$ cat src/rtl/intc_pkg.sv
// Shared definitions for the interrupt controller: FSM state encoding,
// default source count, index width and the reset mask.
package intc_pkg;

  localparam int          NUM_SRC_DEFAULT = 16;
  localparam int          IDX_W           = 4;
  localparam logic [15:0] MASK_RESET      = 16'hFFFF;

  typedef enum logic [1:0] {
    IDLE    = 2'd0,
    REQUEST = 2'd1,
    SERVICE = 2'd2
  } intcState_t;

endpackage

$ cat src/rtl/intc_priority_enc.sv
// Lowest-set-bit priority encoder (bit 0 has the highest priority).
// Ports:
//   vec   - 16-bit request vector
//   idx   - index of the lowest set bit (0 when none set)
//   valid - 1 when any bit of vec is set
module intc_priority_enc (
  input  logic [15:0] vec,
  output logic [3:0]  idx,
  output logic        valid
);

  // Scan from the top so the last assignment is the lowest set bit.
  always_comb begin
    idx   = '0;
    valid = 1'b0;
    for (int i = 15; i >= 0; i--) begin
      if (vec[i]) begin
        idx   = 4'(i);
        valid = 1'b1;
      end
    end
  end

endmodule

$ cat src/rtl/interrupt_controller.sv
// Interrupt controller: edge-detected interrupt events from a device strobe,
// per-source pending bits, a programmable enable mask, and a simple
// offer / acknowledge / end-of-interrupt handshake with the CPU (no nesting).
//
// Build option: define INTC_SYNC_EN to pass irqSignal/irqIndex through a
// two-flop synchronizer before edge detection (adds 2 cycles of latency).
//
// Ports:
//   clk          - system clock
//   rst          - asynchronous active-low reset
//   irqSignal    - device interrupt strobe, rising edge raises one event
//   irqIndex     - source index of the event, valid while irqSignal is high
//   maskWe       - mask write enable
//   maskData     - new mask, bit i = 1 enables source i
//   cpuAck       - CPU accepts the offered interrupt
//   cpuEoi       - CPU end-of-interrupt pulse (also clears lostIrq)
//   cpuIrq       - registered interrupt request to the CPU
//   cpuIrqIndex  - registered index of the offered / in-service source
//   maskValue    - current mask
//   pendingValue - pending bits
//   lostIrq      - sticky flag: an event hit an already-pending source
module interrupt_controller
  import intc_pkg::*;
#(
  parameter int NUM_SRC = NUM_SRC_DEFAULT
) (
  input  logic        clk,
  input  logic        rst,
  input  logic        irqSignal,
  input  logic [3:0]  irqIndex,
  input  logic        maskWe,
  input  logic [15:0] maskData,
  input  logic        cpuAck,
  input  logic        cpuEoi,
  output logic        cpuIrq,
  output logic [3:0]  cpuIrqIndex,
  output logic [15:0] maskValue,
  output logic [15:0] pendingValue,
  output logic        lostIrq
);

  // state   | meaning
  // --------+-----------------------------------------------------------
  // IDLE    | nothing offered; offer lowest enabled pending source
  // REQUEST | cpuIrq high, index held; wait for ack or offered source masked
  // SERVICE | CPU handling the source; wait for end-of-interrupt

  intcState_t  state;
  logic [15:0] pending;
  logic [15:0] mask;
  logic        edgeSig;
  logic [3:0]  edgeIdx;
  logic        sigPrev;
  logic        irqEvent;
  logic [15:0] setVec;
  logic [15:0] clrVec;
  logic        ackTake;
  logic        lostNew;
  logic [3:0]  encIdx;
  logic        encValid;

`ifdef INTC_SYNC_EN
  logic       sigS1, sigS2;
  logic [3:0] idxS1, idxS2;

  always_ff @(posedge clk or negedge rst) begin
    if (!rst) begin
      sigS1 <= 1'b0;
      sigS2 <= 1'b0;
      idxS1 <= '0;
      idxS2 <= '0;
    end else begin
      sigS1 <= irqSignal;
      sigS2 <= sigS1;
      idxS1 <= irqIndex;
      idxS2 <= idxS1;
    end
  end

  assign edgeSig = sigS2;
  assign edgeIdx = idxS2;
`else
  assign edgeSig = irqSignal;
  assign edgeIdx = irqIndex;
`endif

  assign irqEvent = edgeSig & ~sigPrev & (int'(edgeIdx) < NUM_SRC);
  assign setVec   = irqEvent ? (16'd1 << edgeIdx) : '0;

  // The ack only counts while the offered source is still enabled; a masked
  // offer is withdrawn instead and keeps its pending bit.
  assign ackTake  = (state == REQUEST) & mask[cpuIrqIndex] & cpuAck;
  assign clrVec   = ackTake ? (16'd1 << cpuIrqIndex) : '0;

  // An event that coincides with the ack of its own source is not lost: the
  // old occurrence has just been accepted and the new one re-arms the bit.
  assign lostNew  = irqEvent & |(pending & ~clrVec & setVec);

  always_ff @(posedge clk or negedge rst) begin
    if (!rst) begin
      sigPrev <= 1'b0;
      pending <= '0;
      mask    <= MASK_RESET;
      lostIrq <= 1'b0;
    end else begin
      sigPrev <= edgeSig;
      pending <= (pending & ~clrVec) | setVec;
      lostIrq <= (lostIrq & ~cpuEoi) | lostNew;
      if (maskWe)
        mask <= maskData;
    end
  end

  intc_priority_enc uEnc (
    .vec   (pending & mask),
    .idx   (encIdx),
    .valid (encValid)
  );

  always_ff @(posedge clk or negedge rst) begin
    if (!rst) begin
      state       <= IDLE;
      cpuIrq      <= 1'b0;
      cpuIrqIndex <= '0;
    end else begin
      case (state)
        IDLE: begin
          if (encValid) begin
            state       <= REQUEST;
            cpuIrq      <= 1'b1;
            cpuIrqIndex <= encIdx;
          end
        end
        REQUEST: begin
          if (!mask[cpuIrqIndex]) begin
            state  <= IDLE;
            cpuIrq <= 1'b0;
          end else if (cpuAck) begin
            state  <= SERVICE;
            cpuIrq <= 1'b0;
          end
        end
        SERVICE: begin
          if (cpuEoi)
            state <= IDLE;
        end
        default: begin
          state  <= IDLE;
          cpuIrq <= 1'b0;
        end
      endcase
    end
  end

  assign maskValue    = mask;
  assign pendingValue = pending;

endmodule

$ cat config.mk
export PLATFORM = ihp-sg13g2
export DESIGN_NAME = interrupt_controller
export DESIGN_NICKNAME = d
export VERILOG_FILES = /design/src/rtl/intc_pkg.sv /design/src/rtl/intc_priority_enc.sv /design/src/rtl/interrupt_controller.sv
export SDC_FILE = /design/constraint.sdc
export NUM_CORES = 1
export LEC_CHECK = 0
export ABC_AREA = 1
export BUFFER_PORTS_ARGS = -buffer_cell sg13g2_buf_4
export CAP_MARGIN = 10
export CORE_ASPECT_RATIO = 1.4
export CORE_MARGIN = 20
export CORE_UTILIZATION = 40
export CTS_CLUSTER_DIAMETER = 80
export DETAILED_ROUTE_END_ITERATION = 10
export PLACE_DENSITY = 0.63
export SETUP_SLACK_MARGIN = 0.5
export SYNTH_ARGS = -nofsm -noshare
export SYNTH_HDL_FRONTEND = slang
export SYNTH_SLANG_ARGS = --single-unit
$ cat constraint.sdc
create_clock -name clk -period 2.1 [get_ports clk]
set_input_delay 0 -clock clk [delete_from_list [all_inputs] [get_ports clk]]
set_output_delay 0 -clock clk [all_outputs]
set_load 0.005 [all_outputs]
# Yosys cells after proc, flatten, opt, wreduce, memory -nomap -nowiden
# Index checks and enable logic that the tools add are counted.
[word_totals]
reg_bits = 41
input_bits = 26
out_inout_bits = 38
[classes]
order_cmp = 1
eq_ne = 5
n_shift = 2
muxes = 45
n_bitwise = 14
reduce_logical = 5
[op_table]
columns = ["operator", "count"]
rows = [
  ["$mux 4", 16],
  ["$and 16x16->16", 3],
  ["$mux 16", 2],
  ["$shl 1x4->16 const A", 2],
  ["$mux 1", 20],
  ["$not 16->16", 1],
  ["$or 16x16->16", 1],
  ["$reduce_or 16->1", 1],
  ["$mux 2", 4],
  ["$pmux 2 s3", 1],
  ["$reduce_and 3->1", 2],
  ["$and 1x1->1", 5],
  ["$lt 4x5->1 const B", 1],
  ["$bmux 1 s4", 1],
  ["$ne 2x2->1 const B", 2],
  ["$ne 3x3->1 const B", 1],
  ["$not 1->1", 3],
  ["$pmux 1 s3", 1],
  ["$eq 2x1->1 const B", 1],
  ["$eq 2x2->1 const B", 1],
  ["$logic_not 2->1", 1],
  ["$reduce_and 2->1", 1],
  ["$or 1x1->1", 1],
]

# Depth between registers and ports, before layout
# Gate-level depths: netlist of the first run.
[depth]
word_depth = 19
mapped_depth = 17

# Modules after synthesis
# A second synthesis of the first run with hierarchy kept.
[unflattened]
cells_unflattened = 333
hier_area_um2 = 4537.8
[modules_own_cells]
columns = ["module", "instances", "cells_per_inst", "area_per_inst_um2", "seq_area_each_um2"]
rows = [
  ["interrupt_controller", 1, 284, 4113.2, 2008.5],
  ["intc_priority_enc", 1, 49, 424.6, 0.0],
]

# Worst setup path after synthesis of the first run
# Ideal clock, no wire load.
[synth_timing]
path_type = "register to register"
from = "register cpuIrqIndex[0]"
to = "register lostIrq"
setup_time_ns = 0.120
t_arrival_ns = 1.216
required_ns = 1.980
slack_ns = 0.764
path_stages_with_launch = 16
n_path_buf = 1
period_less_slack_ns = 1.336
cell_sequence = "dfrbpq_1 inv_1 nor2_1 nand2_1 nor2b_1 nand2_1 nand2_2 a21oi_2 buf_8 nand4_1 nand3_1 nand2_1 nor2b_1 nand2_1 nor2_1 nand2_1"
[synth_via]
elab_chain_len = 11
word_cells_on_any_way = 12
[synth_rtl]
columns = ["item", "line", "text"]
rows = [
  ["start: declaration", "interrupt_controller.sv:36", "output logic [3:0] cpuIrqIndex,"],
  ["start signal: assignment", "interrupt_controller.sv:131", "cpuIrqIndex <= encIdx;"],
  ["$bmux 1 s4", "interrupt_controller.sv:92", "assign ackTake = (state == REQUEST) & mask[cpuIrqIndex] & cpuAck;"],
  ["$mux 1 (implied by the code)", "interrupt_controller.sv:92", ""],
  ["$and 1x1->1 (2 in series)", "interrupt_controller.sv:92", ""],
  ["$mux 16 *", "interrupt_controller.sv:93", "assign clrVec = ackTake ? (16'd1 << cpuIrqIndex) : '0;"],
  ["$not 16->16 *", "interrupt_controller.sv:97", "assign lostNew = irqEvent & |(pending & ~clrVec & setVec);"],
  ["$and 16x16->16 * (2 in series)", "interrupt_controller.sv:97", ""],
  ["$reduce_or 16->1 *", "interrupt_controller.sv:97", ""],
  ["$and 1x1->1 *", "interrupt_controller.sv:97", ""],
  ["$or 1x1->1 *", "interrupt_controller.sv:108", "lostIrq <= (lostIrq & ~cpuEoi) | lostNew;"],
  ["end signal: assignment", "interrupt_controller.sv:108", ""],
  ["end: declaration", "interrupt_controller.sv:39", "output logic lostIrq"],
]
# Every way passes the cells marked *; elsewhere a longest branch is shown, timed or not. The select of a mux whose other input is x is not followed.
# A chain may end at the register's enable or synchronous reset.

# Final worst setup path of the first run
# Ends and elaborated chain as after synthesis.

==> results.md, run 1 <==
- Headroom to the max-slew limit came out at around 90%.
- Each instance of the synthesized netlist takes up on average around 14 um^2.
- Of all cell types, the one taking the most synthesized area is dfrbpq_1.
- In this run, synthesis produced a sequential element count of 41.
- The starting utilization of the core area is about two fifths.
- The hold violation total from the final report is 0.
- In this run the remaining antenna-violating nets after routing total 0.
- The run finished with clean final reports.
- Total power for the finished layout comes to about 3100 uW.
- For the pin with the worst max-slew slack, the measured transition is ~0.27 ns.
- In the post-synthesis netlist, the biggest area contributors are dfrbpq_1, nand2_1, nor2_1.
- The wire length of the first global-routing pass is roughly 17 mm.
- In the post-synthesis netlist, the cell with the most instances is nand2_1.
- The kind of capture point of the worst setup path is a register.
- IR analysis of the VDD net gives a maximum drop of ~5.5 mV.
- The number of global-route vias before repair was 2523.
- The number of max-slew violations in the final report was 0.
- The signal on the critical path passes through buf_8, inv_4, nor2_2, nand2_1, nor2b_1, nand2_1, nand2_2, a21oi_2, buf_1, buf_1, nand4_1, nand3_1, nand2_1, nor2_2, nand2_2, nor2_2, nand2_1.
- The required arrival time at the worst endpoint is around 2.2 ns.
- Global routing used under 10% of the available Metal3 tracks.
- The netlist area before placement is approximately 0.0044 mm^2.
- The die area is approximately 0.021 mm^2.
- The top-area cell type share of the netlist area is a little under half.
- The total overflow left after global routing is 0.
- In the routed design, unresolved DRC markers number 0.
- TritonCTS built the clock tree.
- The leakage power figure is approximately 0.31 uW.
- The fraction of layout instances using a drive strength above 1 is 21.2%.
- After clock tree synthesis, the clock-pin slew on the worst setup and hold paths is roughly 0.050 ns.
- The slowest stage cell on the critical path is dfrbpq_2.
- The clock reaches the later pin of the worst-skew pair after ~0.23 ns.
- The number of DRC violations after detailed-routing iteration 0 is ~150.
- The largest stage delay on the critical path is ~0.22 ns.
- Wires add up to about 11 mm.
- Entering global routing, the biggest net connects 9 pins.
- Counting I/O delays and the setup requirement, the final critical path takes 1.56 ns.
- Static timing analysis puts the maximum clock frequency at 0.640 GHz.
- The first detailed-routing pass ran for 4 iterations.
- The class of the tightest hold or removal check is in2reg.
- The most frequent cell on the critical path is nand2_1.
- The number of tap instances is 0.
- The clock tree synthesis step divided the H-tree into 3 levels.
- The setup path with the least slack is of type reg2reg.
- The post-synthesis net count is 350.
- The tree is rooted in a buf_4.
- The clock net in this run drives a total of 41 sinks.
- Synthesis handed over a netlist of between 300 and 400 instances.
- The clock passes through at most 2 buffers.
- The worst setup path is launched from a register.
- The tool flagged a number of max-cap violations equal to 0.
- The repair_antennas step left the layout with diodes totalling 0.
- The average wire length per cell after detail routing is about 24 um.
- The number of buffers created by CTS is 9.
- The initial antenna violation count is 0.
- The floorplan has 32 rows.
- Setup repair after global routing could not meet its margin everywhere.
- The number of I/O pins is 64.
- Summed over all failing endpoints, the final setup total negative slack is 0 ns.
- The number of buffers inserted by port buffering is 63.
- In the finished design, the share of the clock period the worst path needs comes to 74.4%.
- For the final database, setup skew stands at 0.00640 ns.
- The core occupancy in the finished layout is a little under three fifths.
- In this run the power density over the cells is 510 mW/mm^2.
- The core region is around 0.011 mm^2.
- The growth of design area from synthesis to finish is 39.7%.
- The Metal2 track demand over resource is between 20% and 30%.
- The most crowded layer after global routing is Metal2.
- In the final design database the tool counted 478 nets.
- Counting instances in the post-synthesis netlist gives the leading cell types as nand2_1, dfrbpq_1, nor2_1.
- After detailed routing, the number of vias per cell comes to 5.74.
- In this run the worst path has a maximum fanout of 5.
- On the final layout, the worst hold slack is about 0.040 ns.
- The overall via count from detail_route is roughly 2600.
- The arrival time of the worst setup path is around 1.7 ns.
- Global routing used roughly 7.4% of the available tracks across all layers.
- The number of max-fanout violations in the final report was 0.
- The sequential element share of the synthesized area is between 40% and 50%.
- Setup violations remaining at the end of the flow were counted as 0.
- The flip-flop cell with the highest count after synthesis is dfrbpq_1.
- After legalization and detailed placement, the total HPWL measured a little under 9 mm.
- The netlist uses 26 different library cells.
- The Metal4 demand-to-capacity share in global routing is 0%.
- Routability-driven placement finished with a final weighted congestion of roughly 0.5.
- The die is 129 um wide.
- The Yosys warning count is 1.
- Measured along the y axis, the die boundary spans between 150 and 200 um.
==> path summary, 6_finish.rpt <==
kind	from	end	slack (ns)	cells past startpoint
setup / recovery	cpuIrqIndex[0]	lostIrq	0.54	17
hold / removal	irqIndex[3]	pendingValue[2]	0.04	4
setup reg to reg	cpuIrqIndex[0]	lostIrq	0.54	17
hold reg to reg	maskValue[7]	maskValue[7]	0.31	2
max in group asynchronous	rst	maskValue[12]	1.08	5
min in group asynchronous	rst	lostIrq	0.35	2
==> layout by cell type, fill, tap and decap left out, types with 5 or more instances in the layout <==
cell type / n
nand4_1: 15
o21ai_1: 5
dlygate4sd3_1: 22
nand2b_1: 6
nor3_1: 16
nor2b_1: 8
a21o_1: 14
buf_4: 72
and2_1: 6
nor2_1: 30
nor4_1: 14
nand3_1: 19
nand2_1: 64
buf_1: 39
nand2_2: 7
nor2_2: 7
dfrbpq_1: 39
inv_1: 38
a21oi_1: 22
==> metal layers <==
layer / up-vias / routed length, um
Metal1: 1378 / -
Metal3: 83 / 4200
Metal5: - / 0
Metal4: 0 / 608
Metal2: 1161 / 6190
==> flip-flops by register name, indices dropped and copies added, names as in the netlist <==
signal and flops:
sigPrev 1, cpuIrqIndex 4, pendingValue 16, state 2
lostIrq 1, maskValue 16, cpuIrq 1
==> cell type report <==
type	instances	area [um^2]
Fill cell	650	4540
Sequential cell	41	2010
Timing Repair Buffer	129	1650
Clock inverter	7	38.1
Inverter	34	201
Clock buffer	9	131
Multi-Input combinational cell	237	2120
==> critical path, delay by kind of cell, from the launching register on <==
family          cells  cell delay (ns)
compound gates      1             0.13
buf+inv             4             0.29
flops               1             0.22
simple gates       12             0.82
==> power by group <==
part / switching [uW] / total (uW) / internal (uW)
sequential: 181 / 1550 / 1370
combinational: 586 / 1220 / 635
clock: 192 / 360 / 168
==> logic make-up after synthesis <==
family | after synthesis | synth area share [%]
AOI/OAI and AO/OA | 43 | 10.2
buffers and inverters | 46 | 6.93
DFF | 41 | 45.6
and+or+nand+nor | 194 | 37.2
==> stage by stage <==
stage	std cells	setup WS [ns]	instance area, um^2
CTS	441	0.505	5970
floorplan	324	0.764	4400
finish	457	0.538	6150
global placement	397	0.339	5360
global route	457	0.432	6150
detailed placement	397	0.323	5360
==> timing repair <==
action / in CTS / in global routing
hold buffers: 22 / 0
endpoints found under the setup margin: 1 / 5
pin swaps: 2 / 13
hold endpoints to repair: 26 / 0
resized for setup: 9 / 12
setup buffers: 6 / 16
No activity file was read; power rests on OpenSTA's default activity.
==> run 2: changes to the inputs <==
--- a/config.mk
+++ b/config.mk
@@ -13,7 +13,7 @@
 export CORE_UTILIZATION = 40
 export CTS_CLUSTER_DIAMETER = 80
 export DETAILED_ROUTE_END_ITERATION = 10
-export PLACE_DENSITY = 0.63
+export PLACE_DENSITY = 0.65
 export SETUP_SLACK_MARGIN = 0.5
 export SYNTH_ARGS = -nofsm -noshare
 export SYNTH_HDL_FRONTEND = slang
==> constraint.sdc (replaced) <==
create_clock -name clk -period 1.3 [get_ports clk]
set_input_delay 0 -clock clk [delete_from_list [all_inputs] [get_ports clk]]
set_output_delay 0 -clock clk [all_outputs]
set_load 0.005 [all_outputs]
==> run 2 against run 1 <==
The flow now finishes with violations (setup timing); routed wire length is 12% higher; non-clock buffer count is 76 higher; sequential share of layout area is 3.7 points lower; sequential cell count stayed put; critical path type unchanged; highest routed layer is now Metal5; cell count is 17% higher; critical path depth is 1 lower; via count is 13% higher.
==> results.md, run 2 (same netlist as run 1, synthesis figures left out) <==
- The number of tap instances is 0 (unchanged).
- The final routed wirelength across all metal layers was 12.3 mm (+12%).
- The largest voltage drop on the vdd net was 9.28 mV (+69%).
- The number of buffers inserted by port buffering came to 63 (unchanged).
- The max-slew headroom at the worst pin is 90.0% (+0.73 points).
- The post-detailed-route DRC marker count is 0 (unchanged).
- The number of DRC violations after detailed-routing iteration 0 is 181 (+24%).
- The cell count after placement is 457 (+15%).
- The clock-pin slew reported for the worst setup and hold paths after clock tree synthesis is 0.05 ns (about the same).
- In this run the clock root is driven by a buf_4.
- The required arrival time at the worst endpoint is 1.41 ns (-0.81 ns).
- The chip height is 164 um (unchanged).
- The placeable core area was 0.0107 mm^2 (unchanged).
- The maximum clock frequency is 0.632 GHz (-1.3%).
- The number of I/O pins is 64 (unchanged).
- The Metal2 layer wirelength in the final routing came to 6.78 mm (+9.5%).
- The last weighted congestion value of the routability-driven placer is 0.499 (about the same).
- The transition time at the pin with the least slew margin is 0.251 ns (-0.0183 ns).
- The category of the critical setup timing path is reg2reg.
- The run finished, with violations left.
- The number of max-fanout violations in the final report is 0 (unchanged).
- The path class of the tightest hold or removal check is in2reg.
- The final reports fail on setup timing.
- The TritonCTS clock tree is done.
- The final worst setup slack is -0.282 ns (-0.820 ns).
- The maximum fanout along the worst path is 6 (+1).
- The worst clock skew came to 0.00506 ns (-0.00135 ns).
- The total power per unit cell area is 802 mW/mm^2 (+57%).
- The die area was 0.0211 mm^2 (unchanged).
- The number of nets at the end of the flow came to 554 (+16%).
- The share of the cycle needed by the critical path after routing came to 122% (+47 points).
- The arrival time of the worst setup path is 1.70 ns (+0.02 ns).
- Relative to the synthesized area, the layout overhead comes to 58.8%.
- The non-filler instance count after layout was 533 (+17%).
- Leaving out fill and tap cells, the most frequent cells in the layout are buf_1, buf_4, nand2_1.
- The wire length of the first global-routing pass is 18.6 mm (+11%).
- The average wire length per cell after detail routing came to 23.0 um (-4.3%).
- The largest net degree at the start of global routing is 9 (unchanged).
- The fraction of layout instances using a drive strength above 1 is 33.0% (+12 points).
- The number of global-route vias before repair is 2887 (+14%).
- The post-place instance area was 0.00586 mm^2 (+9.4%).
- The top layer reached by signal wires is Metal5.
- The number of max-slew violations in the final report is 0 (unchanged).
- The core occupancy in the finished layout is 65.4% (+7.9 points).
- The remaining global-route overflow is 0 (unchanged).
- The final critical-path required period is 1.58 ns (+0.0202 ns).
- The hold violation total from the final report came to 0 (unchanged).
- The number of buffers created by CTS was 9 (unchanged).
- The most common cell after layout, fill and taps aside is buf_1.
- The overall via count from detail_route is 2953 (+13%).
- The count of nets left with antenna violations after detail routing came to 0 (unchanged).
- The final instance area is 0.00699 mm^2 (+14%).
- The total setup violations reported at the end of the flow is 17 (+17).
- The starting utilization of the core area is 41.2% (unchanged).
- The number of standard-cell rows in the floorplan was 32 (unchanged).
- The number of levels the H-tree was split into is 3 (unchanged).
- The sum of net half-perimeters after detailed placement is 9.21 mm (+4.4%).
- The overall routing resource usage came to 8.10% (+0.75 points).
- The number of antenna repair diodes is 0 (unchanged).
- The maximum buffer depth of the clock tree is 2 (unchanged).
- Setup repair after global routing could not meet its margin everywhere.
- The kind of capture point of the worst setup path is a register.
- The initial antenna violation count is 0 (unchanged).
- The post-detailed-route via-to-cell ratio is 5.54 (-3.4%).
- The leakage power figure is 0.285 uW (-9.2%).
- The width of the die is 129 um (unchanged).
- The worst-skew pair later-pin latency came to 0.23 ns (about the same).
- The number of clock sinks is 41 (unchanged).
- The first-pass iteration count of the detailed router is 4 (unchanged).
- The max-cap violation count is 0 (unchanged).
- The total length of routed Metal3 wires is 4.67 mm (+11%).
- The accumulated negative setup slack came to -2.02 ns (-2.02 ns).
- STA classifies the critical path startpoint as a register.
- The Metal4 layer wire length in the routed design came to 786 um (+29%).
## run 2: cell types whose count changed in the layout (fill, tap and decap cells not counted), moves of 3 or more
cell,previous run,this run
nor2b_2,0,4
inv_1,38,28
buf_1,39,93
buf_2,2,19
nor2b_1,8,4
dfrbpq_2,2,11
nand2_1,64,36
a21oi_1,22,19
a21oi_2,1,4
nand2_2,7,35
buf_8,3,7
dfrbpq_1,39,30
inv_2,0,10
## run 2: per-layer routing
layer,track usage (%),vias up
Metal2,22.3,1321
Metal1,-,1526
Metal4,0.178,5
Metal3,11.2,101
Metal5,0,-
## run 2: through the flow
| stage | total power [uW] | hold WS [ns] | worst slack, ns |
|---|---|---|---|
| CTS | 5340 | 0.0131 | -0.215 |
| detailed placement | 4470 | 0.0970 | -0.268 |
| floorplan | 3450 | 0.0322 | 0.0140 |
| global placement | 4440 | 0.0954 | -0.261 |
| global route | 5930 | 0.00388 | -0.407 |
| finish | 5610 | 0.0292 | -0.282 |
## run 2: final cells by class
cell class / instances / area, um^2
Multi-Input combinational cell: 237 / 2260
Sequential cell: 41 / 2030
Clock inverter: 7 / 38.1
Timing Repair Buffer: 205 / 2300
Inverter: 34 / 227
Fill cell: 560 / 3690
Clock buffer: 9 / 131
## run 2: what timing repair did
action | in CTS | in global routing
setup buffers | 20 | 18
setup endpoints to repair | 24 | 28
pin swaps | 13 | 26
hold buffers | 22 | 0
resized for setup | 33 | 45
hold endpoints to repair | 20 | 0
## run 2: worst paths after layout
path	startpoint	end	slack, ns	cells after the start
hold / removal	irqIndex[1]	pendingValue[1]	0.03	3
setup reg to reg	cpuIrqIndex[1]	lostIrq	-0.28	16
min in group asynchronous	rst	cpuIrqIndex[0]	0.12	2
max in group asynchronous	rst	cpuIrq	0.81	2
setup / recovery	cpuIrqIndex[1]	lostIrq	-0.28	16
hold reg to reg	maskValue[4]	maskValue[4]	0.31	2
## run 2: worst max-delay path, cell delays in order, from the launching register on
cell and delay [ns]:
dfrbpq_2 0.24, inv_4 0.04, nor2_2 0.10, buf_1 0.09, a21oi_1 0.06, nand2_1 0.05, nand2_2 0.06, a21oi_2 0.10
buf_8 0.11, buf_1 0.08, nand4_1 0.13, nand3_1 0.08, nand2_1 0.06, nor2_1 0.08, nand2_1 0.07, nor2_1 0.07
nand2_1 0.05
## run 2: where the power goes
group	switching [uW]	internal, uW
sequential	307	2220
combinational	1150	1350
clock	306	271
total	1760	3840
